This run uses the IHP SG13G2 PDK with a modified .lib file. The gates' delay, capacitance and power values were changed, so the results differ from those of the original IHP SG13G2. The other PDK files (.lef, .gds, wire RC) are unchanged.

==> config.mk <==
export PLATFORM = ihp-sg13g2
export DESIGN_NAME = reg_port_arbiter
export DESIGN_NICKNAME = d
export VERILOG_FILES = /design/src/rtl/reg_port_arbiter.sv
export SDC_FILE = /design/constraint.sdc
export NUM_CORES = 1
export LEC_CHECK = 0
export ABC_AREA = 0
export ABC_CLOCK_PERIOD_IN_PS = 1500
export BUFFER_PORTS_ARGS = -buffer_cell sg13g2_buf_2
export CAP_MARGIN = 20
export CORE_ASPECT_RATIO = 1.75
export CORE_MARGIN = 17
export CORE_UTILIZATION = 45
export CTS_BUF_LIST = sg13g2_buf_8
export DETAILED_ROUTE_END_ITERATION = 8
export LIB_FILES = /design/modified/sg13g2_stdcell_typ_1p20V_25C.lib
export PLACE_DENSITY = 0.83
export SYNTH_ARGS = -nofsm -noshare
export SYNTH_HDL_FRONTEND = slang
export SYNTH_SLANG_ARGS = --single-unit
==> constraint.sdc <==
create_clock -name clk -period 1.5 [get_ports clk]
set_input_delay 0.075 -clock clk [delete_from_list [all_inputs] [get_ports clk]]
set_output_delay 0.075 -clock clk [all_outputs]
set_load 0.01 [all_outputs]
==> src/rtl/reg_port_arbiter.sv <==
// Two-requester arbiter for a memory-style register port with read-return routing.
// Define REG_ARB_FIXED_PRIO_EN for fixed priority (requester 0 wins) instead of round-robin.
module reg_port_arbiter #(
   parameter int AW         = 32,
   parameter int DW         = 64,
   parameter int BEW        = DW/8,
   parameter int RD_LATENCY = 1
) (
   input  logic           clk,
   input  logic           rst_n,
   input  logic           i_req0,
   input  logic           i_we0,
   input  logic [AW-1:0]  i_addr0,
   input  logic [BEW-1:0] i_be0,
   input  logic [DW-1:0]  i_wdata0,
   output logic           o_gnt0,
   output logic           o_rvalid0,
   output logic [DW-1:0]  o_rdata0,
   input  logic           i_req1,
   input  logic           i_we1,
   input  logic [AW-1:0]  i_addr1,
   input  logic [BEW-1:0] i_be1,
   input  logic [DW-1:0]  i_wdata1,
   output logic           o_gnt1,
   output logic           o_rvalid1,
   output logic [DW-1:0]  o_rdata1,
   output logic           o_req,
   output logic           o_we,
   output logic [AW-1:0]  o_addr,
   output logic [BEW-1:0] o_be,
   output logic [DW-1:0]  o_wdata,
   input  logic [DW-1:0]  i_rdata
);

   logic                  gnt0;
   logic                  gnt1;
   logic                  rd_issue;
   logic [RD_LATENCY-1:0] pipe_v;
   logic [RD_LATENCY-1:0] pipe_own;
   logic                  out_v;
   logic                  out_own;

`ifdef REG_ARB_FIXED_PRIO_EN
   always_comb begin
      gnt0 = 1'b0;
      gnt1 = 1'b0;
      if (rst_n) begin
         gnt0 = i_req0;
         gnt1 = i_req1 & ~i_req0;
      end
   end
`else
   // last = most recent winner; the other side wins the next contention
   logic last_q;

   always_comb begin
      gnt0 = 1'b0;
      gnt1 = 1'b0;
      if (rst_n) begin
         if (i_req0 && i_req1) begin
            gnt0 = last_q;
            gnt1 = ~last_q;
         end else begin
            gnt0 = i_req0;
            gnt1 = i_req1;
         end
      end
   end

   always_ff @(posedge clk) begin
      if (!rst_n) begin
         last_q <= 1'b1;
      end else if (gnt0) begin
         last_q <= 1'b0;
      end else if (gnt1) begin
         last_q <= 1'b1;
      end
   end
`endif

   assign o_gnt0 = gnt0;
   assign o_gnt1 = gnt1;

   always_comb begin
      o_req   = gnt0 | gnt1;
      o_we    = 1'b0;
      o_addr  = i_addr0;
      o_be    = i_be0;
      o_wdata = i_wdata0;
      if (gnt1) begin
         o_we    = i_we1;
         o_addr  = i_addr1;
         o_be    = i_be1;
         o_wdata = i_wdata1;
      end else if (gnt0) begin
         o_we = i_we0;
      end
   end

   assign rd_issue = o_req & ~o_we;

   // Response tracker: one {valid, owner} slot per cycle of read latency
   always_ff @(posedge clk) begin
      if (!rst_n) begin
         pipe_v   <= '0;
         pipe_own <= '0;
      end else begin
         pipe_v[0]   <= rd_issue;
         pipe_own[0] <= gnt1;
         for (int i = 1; i < RD_LATENCY; i++) begin
            pipe_v[i]   <= pipe_v[i-1];
            pipe_own[i] <= pipe_own[i-1];
         end
      end
   end

   assign out_v   = pipe_v[RD_LATENCY-1];
   assign out_own = pipe_own[RD_LATENCY-1];

   always_ff @(posedge clk) begin
      if (!rst_n) begin
         o_rvalid0 <= 1'b0;
         o_rvalid1 <= 1'b0;
         o_rdata0  <= '0;
         o_rdata1  <= '0;
      end else begin
         o_rvalid0 <= out_v & ~out_own;
         o_rvalid1 <= out_v & out_own;
         if (out_v && !out_own) begin
            o_rdata0 <= i_rdata;
         end
         if (out_v && out_own) begin
            o_rdata1 <= i_rdata;
         end
      end
   end

endmodule

==> ihp-sg13g2_excerpts/config.mk <==
# Excerpt of ihp-sg13g2/config.mk
# A value set with ?= is a default, which the design's own settings replace.
export DONT_USE_CELLS += \
sg13g2_lgcp_1 \
sg13g2_sighold \
sg13g2_slgcp_1 \
sg13g2_dfrbp_2
export MIN_ROUTING_LAYER    ?= Metal2
export MAX_ROUTING_LAYER    ?= Metal5
==> ihp-sg13g2_excerpts/tech.lef <==
# Excerpt of ihp-sg13g2/lef/sg13g2_tech.lef
LAYER Metal2
  TYPE ROUTING ;
  DIRECTION VERTICAL ;
  PITCH 0.48 ;
  WIDTH 0.20 ;
END Metal2
LAYER Metal3
  TYPE ROUTING ;
  DIRECTION HORIZONTAL ;
  PITCH 0.42 ;
  WIDTH 0.20 ;
END Metal3
LAYER Metal4
  TYPE ROUTING ;
  DIRECTION VERTICAL ;
  PITCH 0.48 ;
  WIDTH 0.20 ;
END Metal4
LAYER Metal5
  TYPE ROUTING ;
  DIRECTION HORIZONTAL ;
  PITCH 0.42 ;
  WIDTH 0.20 ;
END Metal5
# Excerpt of ihp-sg13g2/lef/sg13g2_stdcell.lef
SITE CoreSite
  CLASS CORE ;
  SIZE 0.48 BY 3.78 ;
END CoreSite
==> ihp-sg13g2_excerpts/setRC.tcl <==
# Excerpt of ihp-sg13g2/setRC.tcl
# kohm/um and pF/um, for estimates until the routed wires are extracted.
set_layer_rc -layer Metal2 -resistance 2.53519E-03 -capacitance 1.69121E-04
set_layer_rc -layer Metal3 -resistance 1.54329E-03 -capacitance 1.82832E-04
set_layer_rc -layer Metal4 -resistance 6.31424E-04 -capacitance 1.66454E-04
set_layer_rc -layer Metal5 -resistance 6.84051E-04 -capacitance 8.57431E-05
set_wire_rc -signal -resistance 2.07259E-03 -capacitance 1.73072E-04
set_wire_rc -clock -resistance 2.48603E-03 -capacitance 1.44812E-04
==> ihp-sg13g2_excerpts/modified/cells.lib <==
/* Modified .lib (not the original IHP SG13G2 values) */
/* Excerpt of the modified library that the flow read. Cells: for some kinds of gate, the type with
   the most instances after synthesis (run 1). Some cells of the worst setup path after layout (run
   1) are included. Delay tables are given for some arcs of that path, cut to the rows and columns
   near its slews and loads. Where several tables fit an arc's edges, the slowest sets its delay;
   tables that set no delay on this path are left out. Further tables are examples, with their first
   few index points only. Everything else is left out. */
/* /design/modified/sg13g2_stdcell_typ_1p20V_25C.lib (modified) */
library (sg13g2_stdcell_typ_1p20V_25C) {
  delay_model : table_lookup;
  capacitive_load_unit (1,pf);
  leakage_power_unit : "1pW";
  time_unit : "1ns";
  voltage_unit : "1V";
  nom_voltage : 1.2;
  power_lut_template (POWER_7x7ds1) {
    variable_1 : input_transition_time;
    variable_2 : total_output_net_capacitance;
  }
  lu_table_template (TIMING_DELAY_7x7ds1) {
    variable_1 : input_net_transition;
    variable_2 : total_output_net_capacitance;
  }
  power_lut_template (passive_POWER_7x1ds1) {
    variable_1 : input_transition_time;
  }
  cell (sg13g2_and2_1) {
    area : 9.072;
    cell_leakage_power : 156.875;
    pin (X) {
      direction : "output";
      function : "(A*B)";
      max_capacitance : 0.3;
      internal_power () {
        related_pin : "B";
        rise_power (POWER_7x7ds1) {
          index_1 ("0.0186, 0.0966, 0.174");
          index_2 ("0.001, 0.0234");
          values ( \
            "0.00818467, 0.00860622", \
            "0.00792645, 0.00830381", \
            "0.00787941, 0.00819397" \
          );
        }
      }
    }
    pin (A) {
      direction : "input";
      capacitance : 0.00305107;
    }
    pin (B) {
      direction : "input";
      capacitance : 0.00304334;
    }
  }
  cell (sg13g2_and3_2) {
    area : 12.7008;
    pin (X) {
      direction : "output";
      function : "(A*B*C)";
      max_capacitance : 0.6;
      timing () {
        related_pin : "A";
        timing_sense : positive_unate;
        timing_type : combinational;
        cell_rise (TIMING_DELAY_7x7ds1) {
          index_1 ("0.0186, 0.0966, 0.174");
          index_2 ("0.001, 0.0468");
          values ( \
            "0.147918, 0.264843", \
            "0.193626, 0.311432", \
            "0.229877, 0.349746" \
          );
        }
      }
    }
    pin (A) {
      direction : "input";
      capacitance : 0.00306535;
    }
    pin (B) {
      direction : "input";
      capacitance : 0.00302875;
    }
    pin (C) {
      direction : "input";
      capacitance : 0.00303341;
    }
  }
  cell (sg13g2_buf_1) {
    area : 7.2576;
    cell_leakage_power : 137.896;
    pin (X) {
      direction : "output";
      function : "A";
      max_capacitance : 0.3;
    }
    pin (A) {
      direction : "input";
      capacitance : 0.00301031;
    }
  }
  cell (sg13g2_buf_2) {
    area : 9.072;
    pin (X) {
      direction : "output";
      function : "A";
      max_capacitance : 0.6;
      timing () {
        related_pin : "A";
        timing_sense : positive_unate;
        timing_type : combinational;
        cell_fall (TIMING_DELAY_7x7ds1) {
          index_1 ("0.0186, 0.0966");
          index_2 ("0.001, 0.0468");
          values ( \
            "0.0647106, 0.129922", \
            "0.103168, 0.169758" \
          );
        }
      }
    }
    pin (A) {
      direction : "input";
      capacitance : 0.00348362;
    }
  }
  cell (sg13g2_dfrbpq_1) {
    area : 48.9888;
    cell_leakage_power : 576.883;
    pin (Q) {
      direction : "output";
      function : "IQ";
      max_capacitance : 0.3;
    }
    pin (CLK) {
      direction : "input";
      capacitance : 0.00279738;
      internal_power () {
        rise_power (passive_POWER_7x1ds1) {
          index_1 ("0.0186, 0.0966, 0.174");
          values ( \
            "0.0146922, 0.0141785, 0.0142136" \
          );
        }
      }
    }
    pin (D) {
      direction : "input";
      capacitance : 0.00143382;
    }
    pin (RESET_B) {
      direction : "input";
      capacitance : 0.00513753;
    }
    ff (IQ,IQN) {
      clear : "RESET_B'";
      clocked_on : "CLK";
      next_state : "D";
    }
  }
  cell (sg13g2_dfrbpq_2) {
    area : 50.8032;
    pin (Q) {
      direction : "output";
      function : "IQ";
      max_capacitance : 0.6;
      timing () {
        related_pin : "CLK";
        timing_sense : non_unate;
        timing_type : rising_edge;
        cell_fall (TIMING_DELAY_7x7ds1) {
          index_1 ("0.0186, 0.0966");
          index_2 ("0.001, 0.0468");
          values ( \
            "0.193483, 0.265836", \
            "0.237073, 0.309342" \
          );
        }
      }
    }
    pin (CLK) {
      direction : "input";
      capacitance : 0.00280685;
    }
    pin (D) {
      direction : "input";
      capacitance : 0.00143751;
    }
    pin (RESET_B) {
      direction : "input";
      capacitance : 0.00518203;
    }
    ff (IQ,IQN) {
      clear : "RESET_B'";
      clocked_on : "CLK";
      next_state : "D";
    }
  }
  cell (sg13g2_inv_1) {
    area : 5.4432;
    cell_leakage_power : 126.006;
    pin (Y) {
      direction : "output";
      function : "!(A)";
      max_capacitance : 0.3;
      timing () {
        related_pin : "A";
        timing_sense : negative_unate;
        timing_type : combinational;
        cell_rise (TIMING_DELAY_7x7ds1) {
          index_1 ("0.0186, 0.0966, 0.174");
          index_2 ("0.001, 0.0234");
          values ( \
            "0.0329035, 0.135835", \
            "0.0637334, 0.203806", \
            "0.0791349, 0.257648" \
          );
        }
      }
    }
    pin (A) {
      direction : "input";
      capacitance : 0.0028101;
    }
  }
  cell (sg13g2_mux2_1) {
    area : 18.144;
    cell_leakage_power : 470.507;
    pin (X) {
      direction : "output";
      function : "(!S*A0)+(S*A1)";
      max_capacitance : 0.3;
      timing () {
        related_pin : "S";
        timing_sense : negative_unate;
        timing_type : combinational;
        when : "(A0 * !A1)";
        cell_fall (TIMING_DELAY_7x7ds1) {
          index_1 ("0.0186, 0.0966");
          index_2 ("0.001, 0.0234, 0.039");
          values ( \
            "0.158012, 0.23334, 0.274525", \
            "0.196071, 0.271317, 0.31264" \
          );
        }
      }
      internal_power () {
        related_pin : "S";
        rise_power (POWER_7x7ds1) {
          index_1 ("0.0186, 0.0966");
          index_2 ("0.001, 0.0234, 0.039");
          values ( \
            "0.00989368, 0.0103085, 0.0103385", \
            "0.00979412, 0.0101879, 0.0102516" \
          );
        }
      }
    }
    pin (A0) {
      direction : "input";
      capacitance : 0.0025303;
    }
    pin (A1) {
      direction : "input";
      capacitance : 0.002625;
    }
    pin (S) {
      direction : "input";
      capacitance : 0.00459578;
    }
  }
  cell (sg13g2_nand2_2) {
    area : 10.8864;
    pin (Y) {
      direction : "output";
      function : "!(A*B)";
      max_capacitance : 0.6;
      timing () {
        related_pin : "A";
        timing_sense : negative_unate;
        timing_type : combinational;
        cell_rise (TIMING_DELAY_7x7ds1) {
          index_1 ("0.0186, 0.0966, 0.174");
          index_2 ("0.001, 0.0468");
          values ( \
            "0.033325, 0.14131", \
            "0.0635242, 0.210844", \
            "0.0781158, 0.26563" \
          );
        }
      }
    }
    pin (A) {
      direction : "input";
      capacitance : 0.00520021;
    }
    pin (B) {
      direction : "input";
      capacitance : 0.00531321;
    }
  }
  cell (sg13g2_nand2b_1) {
    area : 9.072;
    cell_leakage_power : 192.927;
    pin (Y) {
      direction : "output";
      function : "!(!A_N*B)";
      max_capacitance : 0.3;
    }
    pin (A_N) {
      direction : "input";
      capacitance : 0.00208523;
    }
    pin (B) {
      direction : "input";
      capacitance : 0.00281359;
    }
  }
  cell (sg13g2_nor2_1) {
    area : 7.2576;
    cell_leakage_power : 120.239;
    pin (Y) {
      direction : "output";
      function : "!(A+B)";
      max_capacitance : 0.3;
      timing () {
        related_pin : "A";
        timing_sense : negative_unate;
        timing_type : combinational;
        cell_rise (TIMING_DELAY_7x7ds1) {
          index_1 ("0.0186, 0.0966");
          index_2 ("0.001, 0.0234");
          values ( \
            "0.0385921, 0.159084", \
            "0.0603618, 0.187717" \
          );
        }
      }
    }
    pin (A) {
      direction : "input";
      capacitance : 0.00297987;
    }
    pin (B) {
      direction : "input";
      capacitance : 0.00286068;
    }
  }
  cell (sg13g2_o21ai_1) {
    area : 9.072;
    cell_leakage_power : 250.747;
    pin (Y) {
      direction : "output";
      function : "!((A1+A2)*B1)";
      max_capacitance : 0.3;
      timing () {
        related_pin : "A1";
        timing_sense : negative_unate;
        timing_type : combinational;
        cell_rise (TIMING_DELAY_7x7ds1) {
          index_1 ("0.0186, 0.0966, 0.174");
          index_2 ("0.001, 0.0234, 0.039");
          values ( \
            "0.113631, 0.380166, 0.562673", \
            "0.162092, 0.435254, 0.618242", \
            "0.193603, 0.4824, 0.666058" \
          );
        }
      }
    }
    pin (A1) {
      direction : "input";
      capacitance : 0.0043493;
    }
    pin (A2) {
      direction : "input";
      capacitance : 0.00430937;
    }
    pin (B1) {
      direction : "input";
      capacitance : 0.00414042;
    }
  }
  cell (sg13g2_tiehi) {
    area : 7.2576;
    cell_leakage_power : 63.8727;
    pin (L_HI) {
      direction : "output";
      function : "1";
    }
  }
}
Results with the modified .lib:
Yosys cells after proc, flatten, opt, wreduce, memory -nomap -nowiden --
Index checks and enable logic that the tools add are counted.
Cells by class: muxes and demuxes 11, bitwise gates (word level) 7, reduce and logical (&&, ||, !) cells 5
Operators by type and width (count):
- $mux W64 | 1
- $mux W32 | 1
- $mux W1 | 8
- $mux W8 | 1
- $and A1 B1 Y1 | 3
- $logic_and A1 B1 Y1 | 3
- $not A1 Y1 | 3
- $reduce_bool A2 Y1 | 1
- $logic_not A1 Y1 | 1
- $or A1 B1 Y1 | 1
Storage, ports and cells: output and inout port bits 238, input bits 278, word-level logic and storage cells 30, register bits 133

Depth between registers and ports, before layout --
Gate-level depths: netlist (run 1).
word-level depth 7, mapped depth 6, gate-level depth less buffers 3

Worst setup path before layout (run 1) --
OpenSTA, ideal clock, no wires.
path type register to register, from register pipe_own (netlist: out_own), to register o_rdata0[0], data arrival time 0.915 ns, period minus slack after synthesis 1.054 ns, path buffers 2, cell stages (with the launch flop) 6, setup slack 0.446 ns, library setup time 0.139 ns, required time 1.361 ns, cells stage by stage dfrbpq_1 nand2b_1 buf_4 buf_8 mux2_1 and2_1
On the way: word-level cells in the longest chain between the ends 2
RTL lines:
- start: declaration | RTL line 39 | logic [RD_LATENCY-1:0] pipe_own;
- start signal: indexed assignment | RTL line 112 | pipe_own[i] <= pipe_own[i-1];
- $logic_not A1 Y1 | RTL line 129 | if (out_v && !out_own) begin
- $logic_and A1 B1 Y1 | RTL line 129
- end signal: assignment | RTL line 130 | o_rdata0 <= i_rdata;
- end: declaration | RTL line 18 | output logic [DW-1:0] o_rdata0,
No other way between the ends. A chain may end at the register's enable or synchronous reset.

Worst setup path in the final report (run 1) --
from register last_q, to output port o_wdata[7]
On the way: word-level cells in the longest chain between the ends 4
RTL lines:
- start: declaration | RTL line 54 | logic last_q;
- start signal: assignment | RTL line 72 | last_q <= 1'b1;
- start signal: assignment | RTL line 74 | last_q <= 1'b0;
- start signal: assignment | RTL line 76 | last_q <= 1'b1;
- $not A1 Y1 | RTL line 62 | gnt1 = ~last_q;
- $mux W1 | RTL line 60 | if (i_req0 && i_req1) begin
- $mux W1 | RTL line 59 | if (rst_n) begin
- $mux W64 | RTL line 90 | if (gnt1) begin
- end: declaration | RTL line 31 | output logic [DW-1:0] o_wdata,
No other way between the ends.

Use of the excerpt's cells after synthesis (run 1) --
Cells by type:
- mux2_1 | count 227, total area 4118.7 µm²
- dfrbpq_1 | count 133, total area 6515.5 µm²
- and2_1 | count 128, total area 1161.2 µm²
- buf_1 | count 13, total area 94.3 µm²
- buf_2 | count 9, total area 81.6 µm²
- nand2b_1 | count 4, total area 36.3 µm²
- o21ai_1 | count 3, total area 27.2 µm²
- inv_1 | count 2, total area 10.9 µm²
- and3_2 | count 1, total area 12.7 µm²
- nand2_2 | count 1, total area 10.9 µm²
- nor2_1 | count 1, total area 7.3 µm²
- tiehi | count 1, total area 7.3 µm²
- types not in the excerpt (8) | count 35, total area 782.0 µm²
- all cells | count 558, total area 12865.9 µm²

Slew, load and delay along the final worst setup path (run 1) --
Extracted parasitics: loads include the wires, and delays are computed at the effective capacitance, not at the whole load.
Launch: path type register to output, clock arrival at the launching flip-flop 0.3401 ns
Arcs:
- dfrbpq_2 | timing arc CLK->Q, transitions rise->fall, wire delay to the input 0.0000 ns, input slew 0.0265 ns, load 0.0109 pF, arc delay 0.2135 ns, arrival at the output 0.5536 ns
- nand2_2 | timing arc A->Y, transitions fall->rise, wire delay to the input 0.0001 ns, input slew 0.0351 ns, load 0.0103 pF, arc delay 0.0633 ns, arrival at the output 0.6170 ns
- and3_2 | timing arc A->X, transitions rise->rise, wire delay to the input 0.0001 ns, input slew 0.0685 ns, load 0.0333 pF, arc delay 0.2597 ns, arrival at the output 0.8768 ns
- buf_2 | timing arc A->X, transitions rise->rise, wire delay to the input 0.0007 ns, input slew 0.1216 ns, load 0.0145 pF, arc delay 0.1297 ns, arrival at the output 1.0073 ns
- buf_8 | timing arc A->X, transitions rise->rise, wire delay to the input 0.0002 ns, input slew 0.0460 ns, load 0.0931 pF, arc delay 0.1102 ns, arrival at the output 1.1176 ns
- buf_1 | timing arc A->X, transitions rise->rise, wire delay to the input 0.0002 ns, input slew 0.0622 ns, load 0.0074 pF, arc delay 0.0924 ns, arrival at the output 1.2102 ns
- mux2_1 | timing arc S->X, transitions rise->fall, wire delay to the input 0.0001 ns, input slew 0.0426 ns, load 0.0120 pF, arc delay 0.2066 ns, arrival at the output 1.4169 ns
- buf_2 | timing arc A->X, transitions fall->fall, wire delay to the input 0.0002 ns, input slew 0.0683 ns, load 0.0157 pF, arc delay 0.1104 ns, arrival at the output 1.5275 ns
End of the path: data arrival time 1.5278 ns, required time 1.4250 ns, setup slack -0.1028 ns

Results with the modified .lib:
==> flow_summary_export.csv, run 1 <==
group,metric,value,unit
grt,grt_start_max_net_pins,17,
grt,antenna_found_initial,0,
timing,setup_viol_count_final,102,
timing,grt_setup_unrepaired,"yes",
floorplan,die_width,161.8,um
power_and_ir_drop,internal_power,10.35,mW
power_and_ir_drop,vdd_drop_max,7283,uV
floorplan,die_h,257.7,um
synthesis,synth_xor_area_frac,0,
drt,wl_metal3,19820,um
synthesis,synth.top_cell.area_share,0.5064,
worst_setup_path,cp.required,1420,ps
worst_setup_path,startpoint_type,"flop",
drt,vias,6379,
grt,grt-ovfl-total,0,
synthesis,synth_seq_cells,133,
finish,final_area,20240,um^2
floorplan,start_util,0.4614,
timing,slew_headroom,0.8954,
drt,wl_per_cell,31.49,um
synthesis,yosys_warnings,1,
timing,timing.fmax,623.9,MHz
drt,ant_nets,0,
drt,totalWireLength,40780,um
timing,fin_skew,12.50,ps
worst_setup_path,crit_type,"reg -> out",
synthesis,synthesis.area,12870,um^2
flow_run,drv_cap,0,
synthesis,synth_most_common_cell,"mux2_1",
grt,grt_pass1_vias,6715,
cts,clk_latency,350,ps
drt,drcViolationCount,0,
synthesis,synth.avg_cell_area,23.06,um^2
floorplan,rows,58,
synthesis,synth-main-ff-cell,"dfrbpq_1",
timing,period_needed,1603,ps
placement,io_buffer_count,515,
cts,root_buffer,"buf_8",
power_and_ir_drop,power_switching,1.862,mW
drt,route.metal4.wl,1286,um
synthesis,synthTopCellsByArea,"dfrbpq_1, mux2_1, and2_1",
worst_setup_path,arrival,1530,ps
power_and_ir_drop,p_clk_frac,0.342,
power_and_ir_drop,netSwitchingFraction,0.1525,
timing,finalWorstSetupSlack,-102.8,ps
placement,dp_hpwl,33310,um
timing,tightest_slew,262.2,ps
run_status,violations,"fanout limit, setup timing",
drt,drt_iter0_drc,339,
timing,tns,-6054,ps
floorplan,well_tap_count,0,
timing,drv_fanout,1,
cts,clk_pin_slew,30,ps
timing,timing.final.crit_share,1.069,
synthesis,synth-simple-area-share,0.1031,
power_and_ir_drop,p_total,12.21,mW
finish,area.growth.synth_to_final,57.28,%
floorplan,die_area,41700,um^2
synthesis,synth_comb_area_leader,"multiplexers",
placement,place_inst,1229,
timing,maxSlewViolCount,0,
placement,place_area,18280,um^2
drt,top_layer,"Metal4",
power_and_ir_drop,leakage,816.9,nW
power_and_ir_drop,combPwrFrac,0.116,
synthesis,synthCells,558,
synthesis,yosys.area.top_type,"dfrbpq_1",
synthesis,muxShareOfSynthArea,0.3279,
power_and_ir_drop,seqPwrFrac,0.542,
finish,drive_gt1_frac,0.4680,
timing,hold_viol_final,0,
synthesis,ys_seq_area_frac,0.5064,
cts,htree_levels,5,
timing,hold_ws,47.33,ps
finish,fin_util,0.7256,
worst_setup_path,crit_path_end_kind,"output pin",
drt,wirelength_metal2,19670,um
placement,dp_slack,90.05,ps
finish,finalNonFillerCells,1295,
synthesis,synth_compound_area_frac,0.002115,
finish,final_net_count,1570,
worst_setup_path,crit_fanout,8,
floorplan,ios,516,
cts,cts_tree,"done",
synthesis,synthDistinctLibCells,20,
grt,grt_use_total,0.1239,
cts,cts_made_buffers,49,
synthesis,synth_commonest_cells,"mux2_1, dfrbpq_1, and2_1",
floorplan,core_area,27890,um^2
grt,grt_pass1_wl,55360,um
cts,clock_path_buffers,3,
drt,first_pass_iters,4,
power_and_ir_drop,p_per_area,603.3,nW/um^2
finish,n_antenna_cell,0,
drt,vias_per_cell,4.926,
cts,clkSinkCount,133,
worst_hold_path,hold_class,"in -> reg",
run_status,status,"finished, violations left",
placement,gp_congestion,0.6889,
[worst max-delay path: stages (launching register included)]
cell	delay (ps)
dfrbpq_2	210
nand2_2	60
and3_2	260
buf_2	130
buf_8	110
buf_1	90
mux2_1	210
buf_2	110
[layer usage]
layer	up-vias	global-route usage
Metal1	3379	-
Metal2	2857	0.2928
Metal3	143	0.2085
Metal4	0	0.003065
Metal5	-	0
[logic make-up (layout without fill, tap and decap cells)]
kind of cell	Yosys count	in the layout
compound gates	3	3
simple gates	145	145
buf+inv	44	649
mux	232	232
other cells	1	133
flops	133	133
[worst paths after layout]
check                           start                         to  slack [ps]  depth (start not counted)
setup / recovery  last_q$_SDFFE_PN1P_                 o_wdata[7]        -100                          7
hold / removal            i_rdata[50]  o_rdata0[50]$_SDFFE_PN0P_          50                          3
setup reg to reg   out_own$_SDFF_PN0_  o_rdata0[52]$_SDFFE_PN0P_         120                          6
hold reg to reg    out_own$_SDFF_PN0_       o_rvalid0$_SDFF_PN0_         320                          1
[timing repair]
item                                    in CTS  in global routing
hold buffers                                 1                  0
cloned                                       0                  0
gates resized for setup                     48                 15
pin swaps                                    1                  0
endpoints found under the hold margin        1                  0
setup buffers                                9                  2
endpoints found under the setup margin     100                104
[state kept, by name, indices dropped and copies added, names as in the netlist]
| signal | cells |
|---|---|
| o_rdata1 | 64 |
| o_rdata0 | 64 |
| out_own | 1 |
| out_v | 1 |
| last_q | 1 |
| o_rvalid0 | 1 |
| o_rvalid1 | 1 |
[cell type report]
class	instances	area, um^2
tie	133	965.3
timing repair buffer	593	5988
multi-input combinational	380	5572
clock buffer	49	1156
clock inverter	5	27.22
fill	1192	7651
inverter	2	10.89
sequential	133	6517
[cells in the final DEF, fill, tap and decap left out, types with 2 or more instances in the layout]
master,instances
mux2_1,227
inv_1,7
o21ai_1,3
buf_8,60
nand2_1,4
nand2b_1,4
buf_4,2
buf_16,14
buf_2,522
and2_1,128
buf_1,43
nand4_1,2
tiehi,133
and3_1,3
dfrbpq_1,132
mux2_2,5
[power by group through the flow]
stage	Clock [mW]	Sequential, mW	Combinational, mW
CTS	4.23	6.62	1.33
global placement	0	6.67	1.23
finish	4.18	6.62	1.41
detailed placement	0	6.67	1.25
global route	4.41	6.62	1.49
floorplan	0	6.68	0.633
(Power assumes the default switching activity.)
==> run 2, diff against run 1 <==
Settings changed: CORE_MARGIN 17 to 20.
Results with the modified .lib:
==> run 2 against run 1 <==
  * The flow still finishes with violations (fanout limit, setup timing)
  * Power decreased by 0.49%
  * Maximum frequency increased by 3.0%
  * Core utilization decreased by 1.0 points
  * Critical path depth unchanged
==> flow_summary_export.csv, run 2 (synthesis gave the netlist of run 1 again) <==
group,metric,value,unit
floorplan,rows,58,
drt,first_pass_iters,4,
worst_hold_path,hold_class,"in -> reg",
power_and_ir_drop,netSwitchingFraction,0.1517,
worst_setup_path,cpMostUsedCell,"buf_16",
cts,clk_latency,350,ps
finish,layout_common_cells,"buf_2, mux2_1, tiehi",
finish,drive_gt1_frac,0.4687,
floorplan,die_h,263.7,um
drt,vias,6121,
grt,grt_start_max_net_pins,17,
timing,hold_ws,50.28,ps
drt,vias_per_cell,4.734,
worst_setup_path,cp.required,1420,ps
worst_setup_path,cp_slowest_cell,"and3_2",
cts,clk_pin_slew,30,ps
finish,reg_top3,"o_rdata0 x64, o_rdata1 x64",
worst_setup_path,max_stage_delay,240,ps
finish,layout_commonest_cell,"buf_2",
timing,timing.fmax,642.8,MHz
flow_run,drv_cap,0,
drt,wl_per_cell,31.26,um
grt,antenna_found_initial,0,
timing,setup_viol_count_final,48,
finish,n_antenna_cell,0,
floorplan,start_util,0.4614,
timing,period_needed,1556,ps
power_and_ir_drop,p_per_area,608.8,nW/um^2
cts,htree_levels,5,
timing,grt_setup_unrepaired,"yes",
timing,maxSlewViolCount,0,
drt,ant_nets,0,
grt,grt_pass1_vias,6787,
timing,tightest_slew,247.5,ps
cts,clock_path_buffers,3,
power_and_ir_drop,p_clk_frac,0.344,
cts,root_buffer,"buf_8",
cts,clkSinkCount,133,
floorplan,die_width,167.8,um
power_and_ir_drop,combPwrFrac,0.111,
grt,grt_use_total,0.1196,
grt,grt_pass1_wl,56870,um
timing,tns,-1050,ps
worst_setup_path,crit_type,"reg -> out",
worst_setup_path,crit_fanout,8,
worst_setup_path,crit_path_end_kind,"output pin",
power_and_ir_drop,seqPwrFrac,0.545,
finish,final_net_count,1568,
timing,drv_fanout,1,
worst_setup_path,arrival,1480,ps
timing,finalWorstSetupSlack,-55.61,ps
placement,dp_hpwl,34560,um
power_and_ir_drop,power_switching,1.844,mW
floorplan,ios,516,
finish,area.growth.synth_to_final,55.11,%
timing,hold_viol_final,0,
timing,timing.final.crit_share,1.037,
drt,drcViolationCount,0,
worst_setup_path,crit_chain,"nand2_2 -> and3_2 -> buf_8 -> buf_16 -> buf_16 -> mux2_1 -> buf_2",
run_status,violations,"fanout limit, setup timing",
drt,totalWireLength,40420,um
run_status,status,"finished, violations left",
grt,grt-ovfl-total,0,
floorplan,core_area,27890,um^2
drt,drt_iter0_drc,255,
power_and_ir_drop,internal_power,10.30,mW
placement,io_buffer_count,515,
power_and_ir_drop,vdd_drop_max,8002,uV
timing,slew_headroom,0.9013,
floorplan,die_area,44250,um^2
cts,cts_made_buffers,49,
finish,final_area,19960,um^2
placement,place_area,18370,um^2
power_and_ir_drop,leakage,813.7,nW
timing,fin_skew,7.447,ps
placement,gp_congestion,0.7176,
worst_setup_path,startpoint_type,"flop",
cts,cts_tree,"done",
floorplan,well_tap_count,0,
-- run 2: cell types whose count changed in the layout (fill, tap and decap cells not counted), sizes merged --
cell | previous run | this run
buf | 641 | 638
dlygate4sd3 | 1 | 2
-- run 2: metrics by stage --
stage | util | power, mW | setup WS, ps | std cells
after floorplan | - | 7.313 | 446.1 | 690
after global placement | 0.6586 | 7.920 | 219.5 | 1233
after detailed placement | 0.6586 | 7.940 | 174.8 | 1233
after CTS | 0.7136 | 12.18 | -51.48 | 1292
after global routing | 0.7156 | 12.46 | -136.3 | 1293
final | 0.7156 | 12.15 | -55.61 | 1293
-- run 2: per-layer routing --
layer   share of wire  track usage  wire [um]
Metal5              0            0          0
Metal4          0.015    0.0008248        620
Metal3           0.53       0.2169      21370
Metal2           0.46       0.2653      18430
-- run 2: final cells by class --
| class | instances | area (um^2) |
|---|---|---|
| Clock buffer | 49 | 1156 |
| Tie cell | 133 | 965.3 |
| Multi-Input combinational cell | 380 | 5581 |
| Timing Repair Buffer | 591 | 5699 |
| Inverter | 2 | 10.89 |
| Clock inverter | 5 | 27.22 |
| Fill cell | 1246 | 7931 |
| Sequential cell | 133 | 6517 |
-- run 2: critical path, delay by kind of cell, from the launching register on --
family | cells | cell delay, ps
flops | 1 | 220
simple gates | 2 | 300
buf+inv | 4 | 410
mux | 1 | 210
-- run 2: path summary, 6_finish.rpt --
kind	cells past startpoint	from	to	slack [ps]
worst max-delay path	7	last_q$_SDFFE_PN1P_	o_wdata[29]	-60
worst min-delay path	3	i_rdata[28]	o_rdata0[28]$_SDFFE_PN0P_	50
worst max register to register	5	out_own$_SDFF_PN0_	o_rdata0[27]$_SDFFE_PN0P_	180
worst min register to register	1	out_own$_SDFF_PN0_	o_rvalid0$_SDFF_PN0_	320
-- run 2: timing repair --
item	4_1_cts	5_1_grt
pin swaps	1	3
setup endpoints to repair	88	104
gates cloned	0	0
hold endpoints to repair	2	1
gates resized for setup	36	8
hold buffers	1	1
setup buffers	4	0
-- run 2: power groups by stage --
| stage | combinational (mW) | sequential, mW | clock (mW) |
|---|---|---|---|
| global route | 1.43 | 6.62 | 4.40 |
| detailed placement | 1.27 | 6.67 | 0 |
| finish | 1.35 | 6.62 | 4.18 |
| floorplan | 0.633 | 6.68 | 0 |
| CTS | 1.33 | 6.62 | 4.23 |
| global placement | 1.25 | 6.67 | 0 |
==> run 3, diff against run 2 <==
Settings changed: ABC_CLOCK_PERIOD_IN_PS 1500 to 1850, CORE_UTILIZATION 45 to 49, PLACE_DENSITY 0.83 to 0.9, SETUP_SLACK_MARGIN set to 0.05.
Clock period 1.5 ns to 1.85 ns, I/O delays scaled along.
Results with the modified .lib:
==> run 3 against run 2 <==
  * The flow finishes with violations (fanout limit)
  * Sequential cell count is the same
  * Largest cell class unchanged
  * Register-to-register slack gained 180 ps
  * Design area shrank 2.1%
  * Setup slack gained 180 ps
  * Worst hold slack gained 15 ps
==> flow_summary_export.csv, run 3 (synthesis gave the netlist of run 1 again) <==
group,metric,value,unit
finish,area.growth.synth_to_final,51.91,%
placement,gp_congestion,0.7223,
grt,gr-usage-metal2,0.3231,
power_and_ir_drop,p_per_area,502.8,nW/um^2
timing,grt_setup_unrepaired,"no",
drt,ant_nets,0,
worst_setup_path,max_stage_delay,280,ps
worst_setup_path,arrival,1640,ps
worst_setup_path,crit_start,"last_q$_SDFFE_PN1P_",
finish,finalNonFillerCells,1287,
run_status,violations,"fanout limit",
power_and_ir_drop,leakage,697.9,nW
worst_setup_path,crit_type,"reg -> out",
finish,layout_common_cells,"buf_2, mux2_1, dfrbpq_1, tiehi, and2_1",
worst_setup_path,startpoint_type,"flop",
worst_setup_path,endpoint,"o_wdata[19]",
cts,root_buffer,"buf_8",
timing,fin_skew,9.220,ps
worst_setup_path,cp_slowest_cell,"and3_2",
timing,timing.final.crit_share,0.9349,
flow_run,drv_cap,0,
drt,totalWireLength,42800,um
cts,htree_levels,5,
timing,maxSlewViolCount,0,
worst_setup_path,crit_path_end_kind,"output pin",
timing,hold_viol_final,0,
worst_setup_path,r2r_end,"o_rdata0[16]$_SDFFE_PN0P_",
worst_hold_path,hold_class,"in -> reg",
cts,cts_made_buffers,49,
floorplan,ios,516,
drt,vias,6516,
floorplan,die_area,41330,um^2
timing,timing.fmax,578.2,MHz
cts,clock_path_buffers,3,
drt,drcViolationCount,0,
floorplan,die_h,254.4,um
worst_setup_path,reg2reg_depth,5,
cts,clk_pin_slew,30,ps
worst_setup_path,crit_fanout,8,
drt,vias_per_cell,5.063,
finish,drive_gt1_frac,0.4561,
finish,n_antenna_cell,0,
placement,dp_hpwl,35990,um
cts,clk_latency,350,ps
grt,grt_start_max_net_pins,17,
grt,antenna_found_initial,0,
timing,hold_ws,65.52,ps
worst_setup_path,cp.required,1760,ps
placement,place_inst,1229,
timing,tns,0,ps
finish,layout_commonest_cell,"buf_2",
grt,grt-ovfl-total,0,
timing,slew_headroom,0.8813,
drt,first_pass_iters,4,
power_and_ir_drop,vdd_drop_max,17990,uV
finish,final_net_count,1562,
placement,io_buffer_count,515,
floorplan,rows,56,
timing,tightest_slew,297.7,ps
timing,period_needed,1730,ps
worst_setup_path,r2r_start,"out_own$_SDFF_PN0_",
grt,grtUsagemetal3,0.2165,
finish,reg_top3,"o_rdata0 x64, o_rdata1 x64",
floorplan,start_util,0.4985,
worst_setup_path,cpMostUsedCell,"buf_8",
run_status,status,"finished, violations left",
floorplan,well_tap_count,0,
timing,setup_viol_count_final,0,
grt,grt_pass1_vias,6787,
drt,wl_per_cell,33.26,um
grt,grt_pass1_wl,58810,um
timing,drv_fanout,1,
worst_setup_path,crit_chain,"nand2_2 -> and3_2 -> buf_8 -> buf_8 -> buf_4 -> mux2_1 -> buf_2",
cts,clkSinkCount,133,
floorplan,die_width,162.5,um
grt,busiest_layer,"Metal2",
grt,grt_use_metal4,0.009599,
drt,drt_iter0_drc,337,
worst_setup_path,ff2ff_setup_slack,360,ps
grt,grt_use_total,0.1342,
floorplan,core_area,25810,um^2
cts,cts_tree,"done",
-- run 3: cell type report --
cell class,count,area (um^2)
multi-input combinational,380,5572
sequential,133,6516
inverter,2,10.89
timing repair buffer,585,5298
fill,1044,6263
clock inverter,5,27.22
tie,133,965.3
clock buffer,49,1156
-- run 3: power by group --
group,total [mW],switching (mW),internal (mW)
clock,3.41,1.06,2.35
sequential,5.37,0.0334,5.33
combinational,1.05,0.430,0.625
-- run 3: timing repair --
action | 4_1_cts | 5_1_grt
endpoints found under the setup margin | 21 | 25
gates resized for setup | 2 | 3
pin swaps | 1 | 0
endpoints found under the hold margin | 1 | 0
setup buffers | 2 | 1
hold buffers | 1 | 0
-- run 3: worst min-delay path by stage --
stage | start | to | slack [ps] | cells after the start
floorplan | i_req1 | out_own$_SDFF_PN0_ | 210 | 1
global placement | out_own$_SDFF_PN0_ | o_rvalid0$_SDFF_PN0_ | 300 | 1
detailed placement | out_own$_SDFF_PN0_ | o_rvalid0$_SDFF_PN0_ | 300 | 1
CTS | i_rdata[36] | o_rdata0[36]$_SDFFE_PN0P_ | 40 | 3
global route | i_rdata[36] | o_rdata1[36]$_SDFFE_PN0P_ | 30 | 3
finish | i_rdata[36] | o_rdata1[36]$_SDFFE_PN0P_ | 70 | 3
-- run 3: per-stage QoR --
| step | utilization | total power [mW] | worst slack [ps] | area (um^2) |
|---|---|---|---|---|
| floorplan | - | 5.930 | 782.6 | 13820 |
| global placement | 0.7094 | 6.417 | 335.3 | 18310 |
| detailed placement | 0.7094 | 6.437 | 269.2 | 18310 |
| CTS | 0.7565 | 9.831 | 76.65 | 19520 |
| global route | 0.7573 | 10.04 | 50.55 | 19540 |
| finish | 0.7573 | 9.827 | 120.4 | 19540 |
-- run 3: metal layers --
metal   wire length, um  part of all wire
Metal2            20670              0.48
Metal3            20390              0.48
Metal4             1746             0.041
Metal5                1          0.000023
-- run 3: worst max-delay path, delay by kind of cell, from the launching register on --
| family | cells | cell delay, ps |
|---|---|---|
| mux | 1 | 230 |
| flops | 1 | 220 |
| simple gates | 2 | 360 |
| buf+inv | 4 | 480 |
